`config.mk`:
```
export PLATFORM = asap7
export DESIGN_NAME = binary_to_bcd_dabble_flat
export DESIGN_NICKNAME = d
export VERILOG_FILES = /design/src/rtl/binary_to_bcd_dabble_if.sv /design/src/rtl/binary_to_bcd_dabble.sv /design/src/flat_wrapper.sv
export SDC_FILE = /design/constraint.sdc
export NUM_CORES = 1
export LEC_CHECK = 0
export ABC_AREA = 1
export BUFFER_PORTS_ARGS = -buffer_cell BUFx2_ASAP7_75t_R
export CAP_MARGIN = 15
export CORE_ASPECT_RATIO = 0.7
export CORE_UTILIZATION = 54
export CORNER = WC
export DETAILED_ROUTE_END_ITERATION = 6
export PLACE_DENSITY = 0.86
export RECOVER_POWER = 25
export SLEW_MARGIN = 40
export SYNTH_ARGS = -nofsm -noshare
export SYNTH_HDL_FRONTEND = slang
export SYNTH_SLANG_ARGS = --single-unit
```
`constraint.sdc`:
```
# times in ps, capacitances in fF
create_clock -name clk -period 320 [get_ports clk]
set_input_delay 64 -clock clk [delete_from_list [all_inputs] [get_ports clk]]
set_output_delay 64 -clock clk [all_outputs]
set_load 2 [all_outputs]
```
`src/rtl/binary_to_bcd_dabble_if.sv`:
```
// Request/result bundle between the counter FSM and the double-dabble converter.
// The master drives the request side; the slave (converter) drives the result side.
interface binary_to_bcd_dabble_if #(
   parameter int INPUT_WIDTH    = 16,
   parameter int DECIMAL_DIGITS = 4
);
   logic [INPUT_WIDTH-1:0]      i_binary;
   logic                        i_start;
   logic [4*DECIMAL_DIGITS-1:0] o_bcd;
   logic                        o_dv;
   logic                        o_busy;
   logic                        o_overflow;

   modport master (
      output i_binary, i_start,
      input  o_bcd, o_dv, o_busy, o_overflow
   );

   modport slave (
      input  i_binary, i_start,
      output o_bcd, o_dv, o_busy, o_overflow
   );
endinterface

```
`src/rtl/binary_to_bcd_dabble.sv`:
```
// Sequential double-dabble binary-to-BCD converter with busy/done handshake.
// Each input bit costs one ADD cycle and one SHIFT cycle; digits beyond the top raise overflow.
module binary_to_bcd_dabble #(
   parameter int INPUT_WIDTH    = 16,
   parameter int DECIMAL_DIGITS = 4
) (
   input logic                  clk,
   input logic                  rst_n,
   binary_to_bcd_dabble_if.slave bus
);
   localparam int BCD_W = 4 * DECIMAL_DIGITS;
   localparam int CNT_W = $clog2(INPUT_WIDTH + 1);

   typedef enum logic [1:0] {S_IDLE, S_ADD, S_SHIFT} state_t;

   state_t                 r_state;
   logic [INPUT_WIDTH-1:0] r_bin;
   logic [BCD_W-1:0]       r_scr;
   logic                   r_ovf_sticky;
   logic [CNT_W-1:0]       r_cnt;
   logic [BCD_W-1:0]       r_bcd;
   logic                   r_dv;
   logic                   r_busy;
   logic                   r_ovf;

   logic [BCD_W-1:0]       w_scr_adj;
   logic [BCD_W-1:0]       w_scr_shift;
   logic [INPUT_WIDTH-1:0] w_bin_shift;
   logic                   w_ovf_next;

   // Per-digit +3 correction; digits are independent, no carry crosses a nibble.
   function automatic logic [BCD_W-1:0] add3_digits(input logic [BCD_W-1:0] v);
      logic [BCD_W-1:0] r;
      r = v;
      for (int d = 0; d < DECIMAL_DIGITS; d++) begin
         if (v[4*d +: 4] > 4'd4)
            r[4*d +: 4] = v[4*d +: 4] + 4'd3;
      end
      return r;
   endfunction

   assign w_scr_adj   = add3_digits(r_scr);
   assign w_scr_shift = {r_scr[BCD_W-2:0], r_bin[INPUT_WIDTH-1]};
   assign w_bin_shift = r_bin << 1;
   assign w_ovf_next  = r_ovf_sticky | r_scr[BCD_W-1];

   always_ff @(posedge clk or negedge rst_n) begin
      if (!rst_n) begin
         r_state      <= S_IDLE;
         r_bin        <= '0;
         r_scr        <= '0;
         r_ovf_sticky <= 1'b0;
         r_cnt        <= '0;
         r_bcd        <= '0;
         r_dv         <= 1'b0;
         r_busy       <= 1'b0;
         r_ovf        <= 1'b0;
      end else begin
         r_dv <= 1'b0;
         case (r_state)
            S_IDLE: begin
               if (bus.i_start) begin
                  r_bin        <= bus.i_binary;
                  r_scr        <= '0;
                  r_ovf_sticky <= 1'b0;
                  r_cnt        <= CNT_W'(INPUT_WIDTH);
                  r_busy       <= 1'b1;
                  r_state      <= S_ADD;
               end
            end
            S_ADD: begin
               r_scr   <= w_scr_adj;
               r_state <= S_SHIFT;
            end
            S_SHIFT: begin
               r_scr        <= w_scr_shift;
               r_bin        <= w_bin_shift;
               r_ovf_sticky <= w_ovf_next;
               r_cnt        <= r_cnt - CNT_W'(1);
               // Final bit: publish result on the same edge that performs the last shift.
               if (r_cnt == CNT_W'(1)) begin
                  r_bcd   <= w_scr_shift;
                  r_ovf   <= w_ovf_next;
                  r_dv    <= 1'b1;
                  r_busy  <= 1'b0;
                  r_state <= S_IDLE;
               end else begin
                  r_state <= S_ADD;
               end
            end
            default: r_state <= S_IDLE;
         endcase
      end
   end

   assign bus.o_bcd      = r_bcd;
   assign bus.o_dv       = r_dv;
   assign bus.o_busy     = r_busy;
   assign bus.o_overflow = r_ovf;
endmodule

```
`src/flat_wrapper.sv`:
```
// flat-port wrapper written by rule: the top's interface ports become plain ports
module binary_to_bcd_dabble_flat 
#(
   parameter int INPUT_WIDTH    = 16,
   parameter int DECIMAL_DIGITS = 4
)
  (clk, rst_n, bus_i_binary, bus_i_start, bus_o_bcd, bus_o_dv, bus_o_busy, bus_o_overflow);
  binary_to_bcd_dabble_if #(.INPUT_WIDTH(INPUT_WIDTH), .DECIMAL_DIGITS(DECIMAL_DIGITS)) bus_i ();
  input logic clk;
  input logic rst_n;
  input wire logic [$bits(bus_i.i_binary)-1:0] bus_i_binary;
  input wire logic [$bits(bus_i.i_start)-1:0] bus_i_start;
  output wire logic [$bits(bus_i.o_bcd)-1:0] bus_o_bcd;
  output wire logic [$bits(bus_i.o_dv)-1:0] bus_o_dv;
  output wire logic [$bits(bus_i.o_busy)-1:0] bus_o_busy;
  output wire logic [$bits(bus_i.o_overflow)-1:0] bus_o_overflow;
  assign bus_i.i_binary = bus_i_binary;
  assign bus_i.i_start = bus_i_start;
  assign bus_o_bcd = bus_i.o_bcd;
  assign bus_o_dv = bus_i.o_dv;
  assign bus_o_busy = bus_i.o_busy;
  assign bus_o_overflow = bus_i.o_overflow;
  binary_to_bcd_dabble #(.INPUT_WIDTH(INPUT_WIDTH), .DECIMAL_DIGITS(DECIMAL_DIGITS)) u_core (.clk(clk), .rst_n(rst_n), .bus(bus_i));
endmodule
```
; After elaboration in Yosys (flattened, before gate mapping)
; Cells that the tools add are included.
[classes]
order_cmp = 4
bitwise_logic = 1
eq_ne = 9
n_reduce_logical = 10
add_sub_neg = 5
muxes = 20
[op_table]
columns = op, count
row1 = case mux 16 bit (3 select lines), 1
row2 = 2-to-1 mux 16 bit, 2
row3 = case mux 16 bit (2 select lines), 1
row4 = adder 4 x 2 -> 4 bit (second input constant), 4
row5 = > comparator 4 x 3 -> 1 bit (second input constant), 4
row6 = 2-to-1 mux 4 bit, 4
row7 = AND reduction 3 bit, 5
row8 = != test 2 x 1 -> 1 bit (second input constant), 5
row9 = case mux 5 bit (2 select lines), 1
row10 = 2-to-1 mux 1 bit, 6
row11 = case mux 2 bit (3 select lines), 1
row12 = == test 5 x 1 -> 1 bit (second input constant), 1
row13 = 2-to-1 mux 5 bit, 1
row14 = subtractor 5 x 1 -> 5 bit (second input constant), 1
row15 = case mux 1 bit (2 select lines), 2
row16 = AND reduction 2 bit, 2
row17 = nonzero test 3 bit, 1
row18 = == test 2 x 1 -> 1 bit (second input constant), 1
row19 = == test 2 bit (second input constant), 1
row20 = logical NOT 2 bit, 1
row21 = 2-to-1 mux 2 bit, 1
row22 = != test 2 bit (second input constant), 1
row23 = nonzero test 2 bit, 1
row24 = OR 1 bit, 1
[totals]
word_cells = 61
output_inout_bits = 19
in_bits = 19
regBits = 59

; Longest topological paths before layout
; Gate-level depths: netlist of the first run.
[depth]
word_depth = 3
ltp_mapped = 7

; Worst setup path before layout of the first run
; OpenSTA, ideal clock, no wires.
[synth_path]
kind = register to register
from = register u_core.r_cnt[0]
to = register u_core.r_bcd[10], in the netlist u_core.bus.o_bcd[10]
slack_ps = -46.4
arrival_ps = 328.0
t_required_ps = 281.5
stages_incl_launch_ff = 7
path_cell_list = DFFASRHQNx1 INVx1 NAND3x1 NOR2x1 BUFx4f NAND2x1 OAI21x1
[synth_between]
elab_chain_cells = 2
[synth_rtl]
columns = element, line
row1 = "start, declared", binary_to_bcd_dabble.sv:20  ; logic [CNT_W-1:0] r_cnt;
row2 = "start signal, assigned", binary_to_bcd_dabble.sv:66  ; r_cnt <= CNT_W'(INPUT_WIDTH);
row3 = "start signal, assigned", binary_to_bcd_dabble.sv:79  ; r_cnt <= r_cnt - CNT_W'(1);
row4 = == test 5 x 1 -> 1 bit, binary_to_bcd_dabble.sv:81  ; if (r_cnt == CNT_W'(1)) begin
row5 = AND reduction 2 bit (no source line), -
row6 = "end signal, assigned", binary_to_bcd_dabble.sv:82  ; r_bcd <= w_scr_shift;
row7 = "end, declared", binary_to_bcd_dabble.sv:21  ; logic [BCD_W-1:0] r_bcd;
; Every way passes these cells.
; A chain may end at the register's enable or synchronous reset.

; Worst setup path in the final report of the first run
[layout_path]
from = register u_core.r_state[0]
to = register u_core.r_scr[15]
[layout_between]
elab_chain_cells = 3
[layout_rtl]
columns = element, line
row1 = "start, declared", binary_to_bcd_dabble.sv:16  ; state_t r_state;
row2 = "start signal, assigned", binary_to_bcd_dabble.sv:49  ; r_state <= S_IDLE;
row3 = "start signal, assigned", binary_to_bcd_dabble.sv:68  ; r_state <= S_ADD;
row4 = "start signal, assigned", binary_to_bcd_dabble.sv:73  ; r_state <= S_SHIFT;
row5 = == test 2 x 1 -> 1 bit (tied with other cells), binary_to_bcd_dabble.sv:60  ; case (r_state)
row6 = != test 2 x 1 -> 1 bit (no source line) (tied with other cells), -
row7 = AND reduction 3 bit (no source line), -
row8 = "end signal, assigned", binary_to_bcd_dabble.sv:72  ; r_scr <= w_scr_adj;
row9 = "end signal, assigned", binary_to_bcd_dabble.sv:76  ; r_scr <= w_scr_shift;
row10 = "end, declared", binary_to_bcd_dabble.sv:18  ; logic [BCD_W-1:0] r_scr;
; Several ways; a longest one is shown, not always the timed one.

==> results of run 1 <==
Yosys cell counts (all sizes together):
master	number
NAND2	63
AO21	17
BUF	17
OR3	3
OA21	3
TIEHI	1
AOI21	17
NOR3	1
OAI22	4
NAND3	17
AO22	3
AND2	4
DFFASRHQN	59
OAI21	50
XNOR2	1
AOI211	4
XOR2	5
NOR2	39
INV	56
AND3	1
power groups by stage:
| stage | Combinational [mW] | Clock [mW] | Sequential (mW) |
|---|---|---|---|
| floorplan | 0.458 | 0 | 0.328 |
| global placement | 0.565 | 0 | 0.321 |
| detailed placement | 0.578 | 0 | 0.324 |
| CTS | 0.605 | 0.161 | 0.321 |
| global route | 0.683 | 0.167 | 0.323 |
| finish | 0.654 | 0.159 | 0.318 |
how the worst max path moves through the flow:
stage | cells past startpoint | end | startpoint | slack, ps
after global routing | 6 | u_core.r_scr[15]$_DFFE_PN0P_ | u_core.r_state[0]$_DFFE_PN0P_ | -39
after global placement | 6 | u_core.r_bin[12]$_DFFE_PN0P_ | u_core.r_state[0]$_DFFE_PN0P_ | -18
after floorplan | 6 | u_core.bus.o_bcd[10]$_DFFE_PN0P_ | u_core.r_cnt[1]$_DFFE_PN0P_ | -39
final | 6 | u_core.r_scr[15]$_DFFE_PN0P_ | u_core.r_state[0]$_DFFE_PN0P_ | -33
after detailed placement | 5 | u_core.r_scr[14]$_DFFE_PN0P_ | u_core.r_state[1]$_DFFE_PN0P_ | -28
after CTS | 5 | u_core.r_scr[10]$_DFFE_PN0P_ | u_core.r_state[1]$_DFFE_PN0P_ | -26
critical path, stage by stage (launching register included):
cell and delay [ps]:
DFFASRHQNx1 105, BUFx3 43, INVx3 14, AOI21x1 33
BUFx3 55, OR3x1 50, NAND2x1 23
flip-flops by register name, indices dropped and copies added (netlist names):
| name | flops |
|---|---|
| u_core.bus.o_bcd | 16 |
| u_core.bus.o_busy | 1 |
| u_core.bus.o_dv | 1 |
| u_core.bus.o_overflow | 1 |
| u_core.r_bin | 16 |
| u_core.r_cnt | 5 |
| u_core.r_ovf_sticky | 1 |
| u_core.r_scr | 16 |
| u_core.r_state | 2 |
layer usage:
| layer | up-vias | global-route usage, % |
|---|---|---|
| M2 | 2068 | 20.4 |
| M3 | 198 | 19.1 |
| M4 | 35 | 2.91 |
| M1 | 1434 | - |
| M7 | - | 0 |
| M6 | 0 | 0 |
| M5 | 0 | 2.50 |
area by class of cell:
type / instances / share of cell area [%]
clock buffers: 15 / 3.03
multi-input cells: 232 / 38.7
well taps: 60 / 2.54
repair buffers: 119 / 15.5
tie cells: 59 / 3.75
clock inverters: 1 / 0.127
flip-flops and latches: 59 / 32.5
inverters: 56 / 3.94
timing repair:
item,in CTS,in global routing
gates resized for setup,22,17
gates cloned,1,2
setup endpoints to repair,52,73
pin swaps,9,13
setup buffers,1,21
hold buffers,3,1
hold endpoints to repair,19,1
stage by stage:
stage | instances | cell area (um^2)
after CTS | 577 | 66.1
final | 601 | 68.9
after floorplan | 423 | 55.8
after detailed placement | 556 | 62.7
after global routing | 601 | 68.9
after global placement | 556 | 62.7
cell families (layout without fill, tap and decap cells):
| kind of cell | Yosys count | count (layout) | share of synthesized area, % |
|---|---|---|---|
| DFF | 59 | 59 | 43.2 |
| other | 1 | 59 | 0.0845 |
| xor gates and xnor gates | 6 | 6 | 1.86 |
| and+or+nand+nor | 128 | 128 | 24.5 |
| AOI/OAI and AO/OA | 98 | 98 | 21.9 |
| buffers and inverters | 73 | 191 | 8.50 |
==> impl_metrics.yaml, run 1 <==
run_status:
  status: "complete, but fails checks"
  violations: "negative setup slack"
power_and_ir_drop:
  p_total_mw: 1.13
  p_int_uw: 646
  swShare_pct: 42.9
  ir_drop_mv: 4.22
  pwr-share-comb_pct: 57.8
  seqPwrFrac_pct: 28.1
  p_per_area_mw_per_mm2: 16400
  p_switching_uw: 485
  p_clk_share_pct: 14.1
  total_leakage_power_nw: 717
timing:
  setup_ws_ps: -32.7
  period_needed_ps: 353
  whs_ps: 25.7
  rsz0062_at_grt: "yes"
  fin_setup_tns_ps: -1226
  hold_viol: 0
  setup_viol: 58
  drv_slew: 0
  fin_crit_sh_pct: 110
  skew_ps: 5.59
  relSlewSlack_pct: 62.5
  maxClockFrequency_ghz: 2.84
  worst_slew_pin_slew_ps: 120
final_layout:
  drive_gt1_share_pct: 34.0
  nFillCells: 445
  antenna_cells: 0
  nets: 555
  multi_input_area_um2: 26.6
  area_growth_pct: 33.0
  layout_commonest_cell: "BUFx2"
  final_core_util_pct: 72.9
  layout_common_cells: "88 x BUFx2, 59 x DFFASRHQNx1, 59 x TIEHIx1"
  regArea_um2: 22.4
global_route:
  grt_pass1_vias: 3517
  grt_pass1_wl_um: 1630
  grt.overflow.total: 0
  grtUsageTotal_pct: 9.22
  grt_max_degree: 24
yosys:
  ys_types: 29
  ys_top_cells_by_area: "DFFASRHQNx1 43%, OAI21x1 11%, NAND2x1 10%, NOR2x1 6.3%, NAND3x1 5.3%"
  ys_seq_area_share_pct: 43.2
  synth_top_area_share_pct: 43.2
  syn_inst: 365
  synth_area_leader_cell: "DFFASRHQNx1"
  syn_avg_cell_area_um2: 0.142
  yosys_warnings: 1
  netlist_area_um2: 51.8
  synth-seq-cells: 59
placement:
  io_buffers: 37
  routabilityCongestion: 0.530
  dp_hpwl_um: 748
  place_ws_ps: -27.5
worst_hold_path:
  min_to: "u_core.r_bin[8]$_DFFE_PN0P_"
  hold_path_class: "input pin to flip-flop"
  hold_depth: 4
  holdCritStartpoint: "bus_i_binary[8]"
worst_setup_path:
  path_class: "flip-flop to flip-flop"
  cp_max_fo: 7
  r2r-end: "u_core.r_scr[15]$_DFFE_PN0P_"
  cp_data_required_time_ps: 380
  r2r_setup_slack_ps: -33
  crit_path_end_kind: "flip-flop"
  r2r_cells: 6
  r2r_start: "u_core.r_state[0]$_DFFE_PN0P_"
  start_kind: "flip-flop"
  arrival_ps: 412
floorplan:
  io_pins: 38
  row_count: 30
  die_w_um: 13.7
  die_y_um: 10.2
  die_area_um2: 140
  core_um2: 94.5
  start_util_pct: 54.8
route:
  drt-m2-wl_um: 384
  post_drt_wl_per_cell_um: 1.70
  antenna_left: 0
  top_layer_used: "M5"
  wl_m4_um: 93
  vias: 3735
  via_per_inst: 6.21
  routed_wl_um: 1020
  first_pass_iters: 3
  routed-wl-m3_um: 513
  drc: 0
  drt_iter0_drc: 38
clock_tree:
  clock_path_buffers: 2
  cts_made_buffers: 9
  path_clk_slew_ps: 32
  cts_tree: "built"
  clk_latency_ps: 90
  clock-sinks: 59
  h-tree-depth: 3
  cts-root-buf: "BUFx4"
flow_run:
  maxCapViolCount: 0
Power figures use the tool's default switching activity.
==> run 2: changes to the inputs <==
--- a/config.mk
+++ b/config.mk
@@ -6,12 +6,12 @@
 export NUM_CORES = 1
 export LEC_CHECK = 0
 export ABC_AREA = 1
-export BUFFER_PORTS_ARGS = -buffer_cell BUFx2_ASAP7_75t_R
 export CAP_MARGIN = 15
 export CORE_ASPECT_RATIO = 0.7
-export CORE_UTILIZATION = 54
+export CORE_UTILIZATION = 57
 export CORNER = WC
 export DETAILED_ROUTE_END_ITERATION = 6
+export DONT_BUFFER_PORTS = 1
 export PLACE_DENSITY = 0.86
 export RECOVER_POWER = 25
 export SLEW_MARGIN = 40
==> run 2 against run 1 <==
  * The run ends with max-slew violations, negative setup slack unresolved
  * Die area down 4.4%
  * Worst hold slack worse by 19 ps
  * Global-route usage down 0.44 points
  * Clock skew down 0.90 ps
  * Design area down 8.5%
  * Critical path depth unchanged
  * Sequential power about the same
  * Critical path type unchanged
  * Largest cell class unchanged
  * Largest power group unchanged
  * Highest routed layer unchanged
==> impl_metrics.yaml, run 2 (synthesized netlist as in run 1, its figures left out) <==
global_route:
  grt_pass1_wl_um: 1500
  grt.overflow.total: 0
  grtUsageTotal_pct: 8.79
  grt_max_degree: 60
  grt_pass1_vias: 3266
timing:
  relSlewSlack_pct: -21.7
  skew_ps: 4.69
  fin_crit_sh_pct: 106
  whs_ps: 7.02
  hold_viol: 0
  fin_setup_tns_ps: -675
  setup_ws_ps: -20.0
  drv_slew: 60
  setup_viol: 51
  maxClockFrequency_ghz: 2.94
  worst_slew_pin_slew_ps: 389
  rsz0062_at_grt: "yes"
  period_needed_ps: 340
placement:
  io_buffers: 0
  place_ws_ps: -18.7
  routabilityCongestion: 0.528
  dp_hpwl_um: 654
  placed_cell_area_um2: 59.4
route:
  post_drt_wl_per_cell_um: 1.63
  drc: 0
  via_per_inst: 6.30
  first_pass_iters: 4
  vias: 3419
  routed_wl_um: 886
  antenna_left: 0
  drt_iter0_drc: 82
final_layout:
  nets: 501
  drive_gt1_share_pct: 25.4
  stdcell_area_um2: 63.0
  nFillCells: 444
  area_growth_pct: 21.7
  antenna_cells: 0
  layout_common_cells: "59 x DFFASRHQNx1, 59 x TIEHIx1, 56 x NAND2x1"
worst_setup_path:
  arrival_ps: 420
  cp_data_required_time_ps: 400
  cp_max_fo: 6
  crit_path_end_kind: "flip-flop"
  path_class: "flip-flop to flip-flop"
  start_kind: "flip-flop"
power_and_ir_drop:
  p_clk_share_pct: 12.7
  pwr-share-comb_pct: 56.2
  p_per_area_mw_per_mm2: 16200
  p_int_uw: 567
  p_switching_uw: 455
  swShare_pct: 44.5
  ir_drop_mv: 4.47
  p_total_mw: 1.02
  seqPwrFrac_pct: 31.1
  total_leakage_power_nw: 602
run_status:
  violations: "max-slew violations, negative setup slack"
  status: "complete, but fails checks"
clock_tree:
  clock-sinks: 59
  clk_latency_ps: 88
  cts_tree: "built"
  cts_made_buffers: 9
  cts-root-buf: "BUFx4"
  path_clk_slew_ps: 29
  h-tree-depth: 3
  clock_path_buffers: 2
floorplan:
  die_w_um: 13.4
  core_um2: 88.8
  die_area_um2: 134
  io_pins: 38
  die_y_um: 9.97
  start_util_pct: 58.3
  row_count: 29
flow_run:
  maxCapViolCount: 0
worst_hold_path:
  hold_path_class: "input pin to flip-flop"
-- run 2: final cells by class --
type / count / area (um^2) / area share, %
Timing Repair Buffer: 64 / 5.77 / 9.16
Tap cell: 58 / 1.69 / 2.68
Multi-Input combinational cell: 232 / 26.1 / 41.4
Clock buffer: 13 / 1.57 / 2.50
Sequential cell: 59 / 22.4 / 35.5
Clock inverter: 1 / 0.0729 / 0.116
Inverter: 56 / 2.71 / 4.30
Tie cell: 59 / 2.58 / 4.10
Timing Repair inverter: 1 / 0.117 / 0.185
-- run 2: worst paths after layout --
| check | startpoint | endpoint | slack, ps | depth (start not counted) |
|---|---|---|---|---|
| min in group asynchronous | rst_n | u_core.r_bin[8]$_DFFE_PN0P_ | 88 | 2 |
| min reg2reg | u_core.bus.o_bcd[3]$_DFFE_PN0P_ | u_core.bus.o_bcd[3]$_DFFE_PN0P_ | 81 | 1 |
| max in group asynchronous | rst_n | u_core.r_scr[13]$_DFFE_PN0P_ | 159 | 2 |
| min | bus_i_binary[3] | u_core.r_bin[3]$_DFFE_PN0P_ | 7 | 3 |
| max | u_core.r_state[0]$_DFFE_PN0P_ | u_core.bus.o_bcd[15]$_DFFE_PN0P_ | -20 | 6 |
| max reg2reg | u_core.r_state[0]$_DFFE_PN0P_ | u_core.bus.o_bcd[15]$_DFFE_PN0P_ | -20 | 6 |
-- run 2: what timing repair did --
| action | in CTS | in global routing |
|---|---|---|
| hold buffers | 7 | 1 |
| pin swaps | 3 | 6 |
| setup buffers | 2 | 2 |
| gates cloned | 2 | 0 |
| hold endpoints to repair | 64 | 1 |
| endpoints found under the setup margin | 55 | 55 |
-- run 2: per-stage QoR --
stage	util (%)	instances
6_report	71.0	543
2_1_floorplan	-	423
3_3_place_gp	66.9	515
3_5_place_dp	66.9	515
5_1_grt	71.0	543
4_1_cts	70.2	540
-- run 2: worst max-delay path: stages, from the launching register on --
cell and delay [ps]:
DFFASRHQNx1 103, BUFx6f 43, NAND2x2 36, BUFx3 56, NOR2x1 39, NAND2x1 32, OAI21x1 20
-- run 2: layer usage --
layer  GRT usage, %  share of wire (%)  wire length, um  vias to the layer above
M1                -                  -                -                     1326
M2             20.0                 39              342                     1896
M3             17.0                 48              426                      162
M4             3.35                9.7               86                       35
M5             2.82                3.5               31                        0
M6                0                  0                0                        0
M7                0                  0                0                        -
-- run 2: power groups by stage --
stage | Sequential, mW | Combinational, mW | Clock, mW
detailed placement | 0.321 | 0.544 | 0
floorplan | 0.328 | 0.458 | 0
CTS | 0.318 | 0.562 | 0.131
global route | 0.323 | 0.602 | 0.137
finish | 0.318 | 0.575 | 0.130
global placement | 0.320 | 0.534 | 0
==> run 3: changes to the inputs <==
--- a/config.mk
+++ b/config.mk
@@ -5,7 +5,6 @@
 export SDC_FILE = /design/constraint.sdc
 export NUM_CORES = 1
 export LEC_CHECK = 0
-export ABC_AREA = 1
 export CAP_MARGIN = 15
 export CORE_ASPECT_RATIO = 0.7
 export CORE_UTILIZATION = 57
==> run 3 against run 2 <==
  * The run still ends with max-slew violations, negative setup slack unresolved
  * Clock power decreased by 8%
  * Cell count shrank 8.1%
  * Sequential share of layout area is 3.2 points higher
  * Worst hold slack lost 4.8 ps
  * Die area down 7.6%
  * Critical path type unchanged
  * Critical endpoint is now u_core.r_scr[8]$_DFFE_PN0P_
  * Largest power group unchanged
  * Highest routed layer unchanged
==> impl_metrics.yaml, run 3 <==
clock_tree:
  clk_latency_ps: 92
  path_clk_slew_ps: 31
  clock-sinks: 59
  clock_path_buffers: 2
  cts-root-buf: "BUFx4"
  h-tree-depth: 3
  cts_tree: "built"
  cts_made_buffers: 9
floorplan:
  io_pins: 38
  die_area_um2: 123
  start_util_pct: 59.8
  row_count: 27
  core_um2: 78.7
  die_y_um: 9.60
  die_w_um: 12.9
route:
  vias: 3513
  routed_wl_um: 966
  first_pass_iters: 4
  via_per_inst: 7.04
  wl_m4_um: 127
  drt_iter0_drc: 89
  routed-wl-m3_um: 479
  post_drt_wl_per_cell_um: 1.94
  antenna_left: 0
  drc: 0
  drt-m2-wl_um: 330
timing:
  skew_ps: 6.35
  rsz0062_at_grt: "yes"
  drv_slew: 60
  fin_setup_tns_ps: -1318
  worst_slew_pin_slew_ps: 392
  maxClockFrequency_ghz: 2.80
  fin_crit_sh_pct: 112
  setup_ws_ps: -37.6
  period_needed_ps: 358
  setup_viol: 53
  relSlewSlack_pct: -22.6
  hold_viol: 0
final_layout:
  drive_gt1_share_pct: 36.2
  layout_common_cells: "59 x DFFASRHQNx1, 59 x TIEHIx1, 51 x INVx1"
  antenna_cells: 0
  final_core_util_pct: 73.3
  nFillCells: 343
  nets: 460
  area_growth_pct: 22.7
worst_setup_path:
  arrival_ps: 418
  r2r-end: "u_core.r_scr[8]$_DFFE_PN0P_"
  cp_data_required_time_ps: 380
  crit_chain: "INVx2 -> BUFx3 -> OAI21x1 -> BUFx6f -> BUFx6f -> OA211x2 -> AOI21x1"
  cp_max_fo: 4
  crit_path_end_kind: "flip-flop"
  path_class: "flip-flop to flip-flop"
  cp_slowest_stage_delay_ps: 105
  r2r_cells: 7
  start_kind: "flip-flop"
  r2r_setup_slack_ps: -38
  crit_path_top_delay_cell: "DFFASRHQNx1"
  crit_top_cell: "BUFx6f"
  r2r_start: "u_core.r_state[1]$_DFFE_PN0P_"
power_and_ir_drop:
  p_int_uw: 631
  ir_drop_mv: 8.82
  swShare_pct: 39.6
  p_clk_share_pct: 11.4
  p_switching_uw: 414
  seqPwrFrac_pct: 32.2
  pwr-share-comb_pct: 56.4
  total_leakage_power_nw: 560
  p_per_area_mw_per_mm2: 18100
  p_total_mw: 1.05
yosys:
  synth_top_area_share_pct: 47.5
  ys.flop_type: "DFFASRHQNx1"
  ys_top_cells_by_area: "DFFASRHQNx1 48%, OA21x2 6.1%, AOI21x1 5.7%, AO21x1 5.0%, OA211x2 5.0%"
  synth_common_cells: "59 x DFFASRHQNx1, 52 x INVx1, 28 x OA21x2, 27 x AO21x1, 23 x AOI21x1"
  syn_inst: 319
  netlist_area_um2: 47.1
  synth_most_common_cell: "DFFASRHQNx1"
  syn_avg_cell_area_um2: 0.147
  ys_types: 35
  ys_seq_area_share_pct: 47.5
  async_flop_share_pct: 100
  synth_area_leader_cell: "DFFASRHQNx1"
  synth-seq-cells: 59
  yosys_warnings: 1
global_route:
  grt_max_degree: 60
  grt_pass1_wl_um: 1520
  grt.overflow.total: 0
  grt_pass1_vias: 3259
  grtUsageTotal_pct: 9.74
worst_hold_path:
  holdCritStartpoint: "bus_i_binary[4]"
  min_to: "u_core.r_bin[4]$_DFFE_PN0P_"
  hold_path_class: "input pin to flip-flop"
  hold_depth: 3
placement:
  routabilityCongestion: 0.558
  io_buffers: 0
  dp_hpwl_um: 670
flow_run:
  maxCapViolCount: 0
run_status:
  violations: "max-slew violations, negative setup slack"
  status: "complete, but fails checks"
## run 3: changes by cell type after synthesis, sizes merged, moves of 6 or more
cell	before	now
OA21	3	28
AO21	17	27
NAND2	63	6
AND3	1	12
OR3	3	18
OA211	0	20
NAND3	17	0
OAI21	50	8
NOR2	39	2
AOI21	17	23
## run 3: logic make-up after synthesis
family | after synthesis | synth area share, %
other cells | 1 | 0.0930
flops | 59 | 47.5
buf+inv | 74 | 9.17
simple gates | 54 | 10.9
xor+xnor | 3 | 1.02
compound gates | 128 | 31.3
## run 3: area by class of cell
| cell class | count | area, um^2 | share of cell area (%) |
|---|---|---|---|
| flip-flops and latches | 59 | 22.4 | 38.7 |
| multi-input cells | 185 | 20.6 | 35.7 |
| repair buffers | 72 | 6.62 | 11.5 |
| tie cells | 59 | 2.58 | 4.47 |
| inverters | 55 | 2.51 | 4.34 |
| well taps | 54 | 1.57 | 2.73 |
| clock buffers | 11 | 1.20 | 2.07 |
| clock inverters | 4 | 0.306 | 0.530 |
## run 3: metrics by stage
step                instance area (um^2)  std cells  hold slack, ps  worst slack [ps]
finish                              57.7        499            2.18             -37.6
floorplan                           49.9        377            35.8             -56.2
CTS                                 57.1        492           0.236             -31.8
detailed placement                  53.3        457            37.8             -38.9
global placement                    53.3        457            37.7             -26.3
global route                        57.7        499           0.642             -43.5
## run 3: worst max-delay path: cells and delay by family (launching register included)
| kind | cells | cell delay, ps |
|---|---|---|
| buf+inv | 4 | 126 |
| flops | 1 | 105 |
| compound gates | 3 | 96 |
## run 3: power by group through the flow
| stage | Combinational, mW | Sequential (mW) | Clock, mW |
|---|---|---|---|
| 2_1_floorplan | 0.446 | 0.342 | 0 |
| 3_3_place_gp | 0.527 | 0.337 | 0 |
| 3_5_place_dp | 0.540 | 0.338 | 0 |
| 4_1_cts | 0.579 | 0.334 | 0.120 |
| 5_1_grt | 0.614 | 0.341 | 0.125 |
| 6_report | 0.589 | 0.336 | 0.120 |
## run 3: worst max path at each step
stage	startpoint	to	slack (ps)	cells past startpoint
floorplan	u_core.r_state[1]$_DFFE_PN0P_	u_core.r_scr[12]$_DFFE_PN0P_	-56	6
global placement	u_core.r_state[1]$_DFFE_PN0P_	u_core.bus.o_bcd[8]$_DFFE_PN0P_	-26	5
detailed placement	u_core.r_state[1]$_DFFE_PN0P_	u_core.r_scr[14]$_DFFE_PN0P_	-39	5
CTS	u_core.r_state[1]$_DFFE_PN0P_	u_core.r_scr[8]$_DFFE_PN0P_	-32	7
global route	u_core.r_state[1]$_DFFE_PN0P_	u_core.r_scr[8]$_DFFE_PN0P_	-44	7
finish	u_core.r_state[1]$_DFFE_PN0P_	u_core.r_scr[8]$_DFFE_PN0P_	-38	7
## run 3: repair_timing
item / CTS / global route
setup buffers: 10 / 1
setup endpoints to repair: 56 / 55
endpoints found under the hold margin: 67 / 6
pin swaps: 10 / 5
hold buffers: 11 / 6
## run 3: layer usage
layer,vias up,track usage [%],share of wire [%]
M6,0,0,0
M7,-,0,0
M5,0,2.48,3.0
M1,1291,-,-
M3,285,18.8,50
M4,38,3.95,13
M2,1899,22.6,34
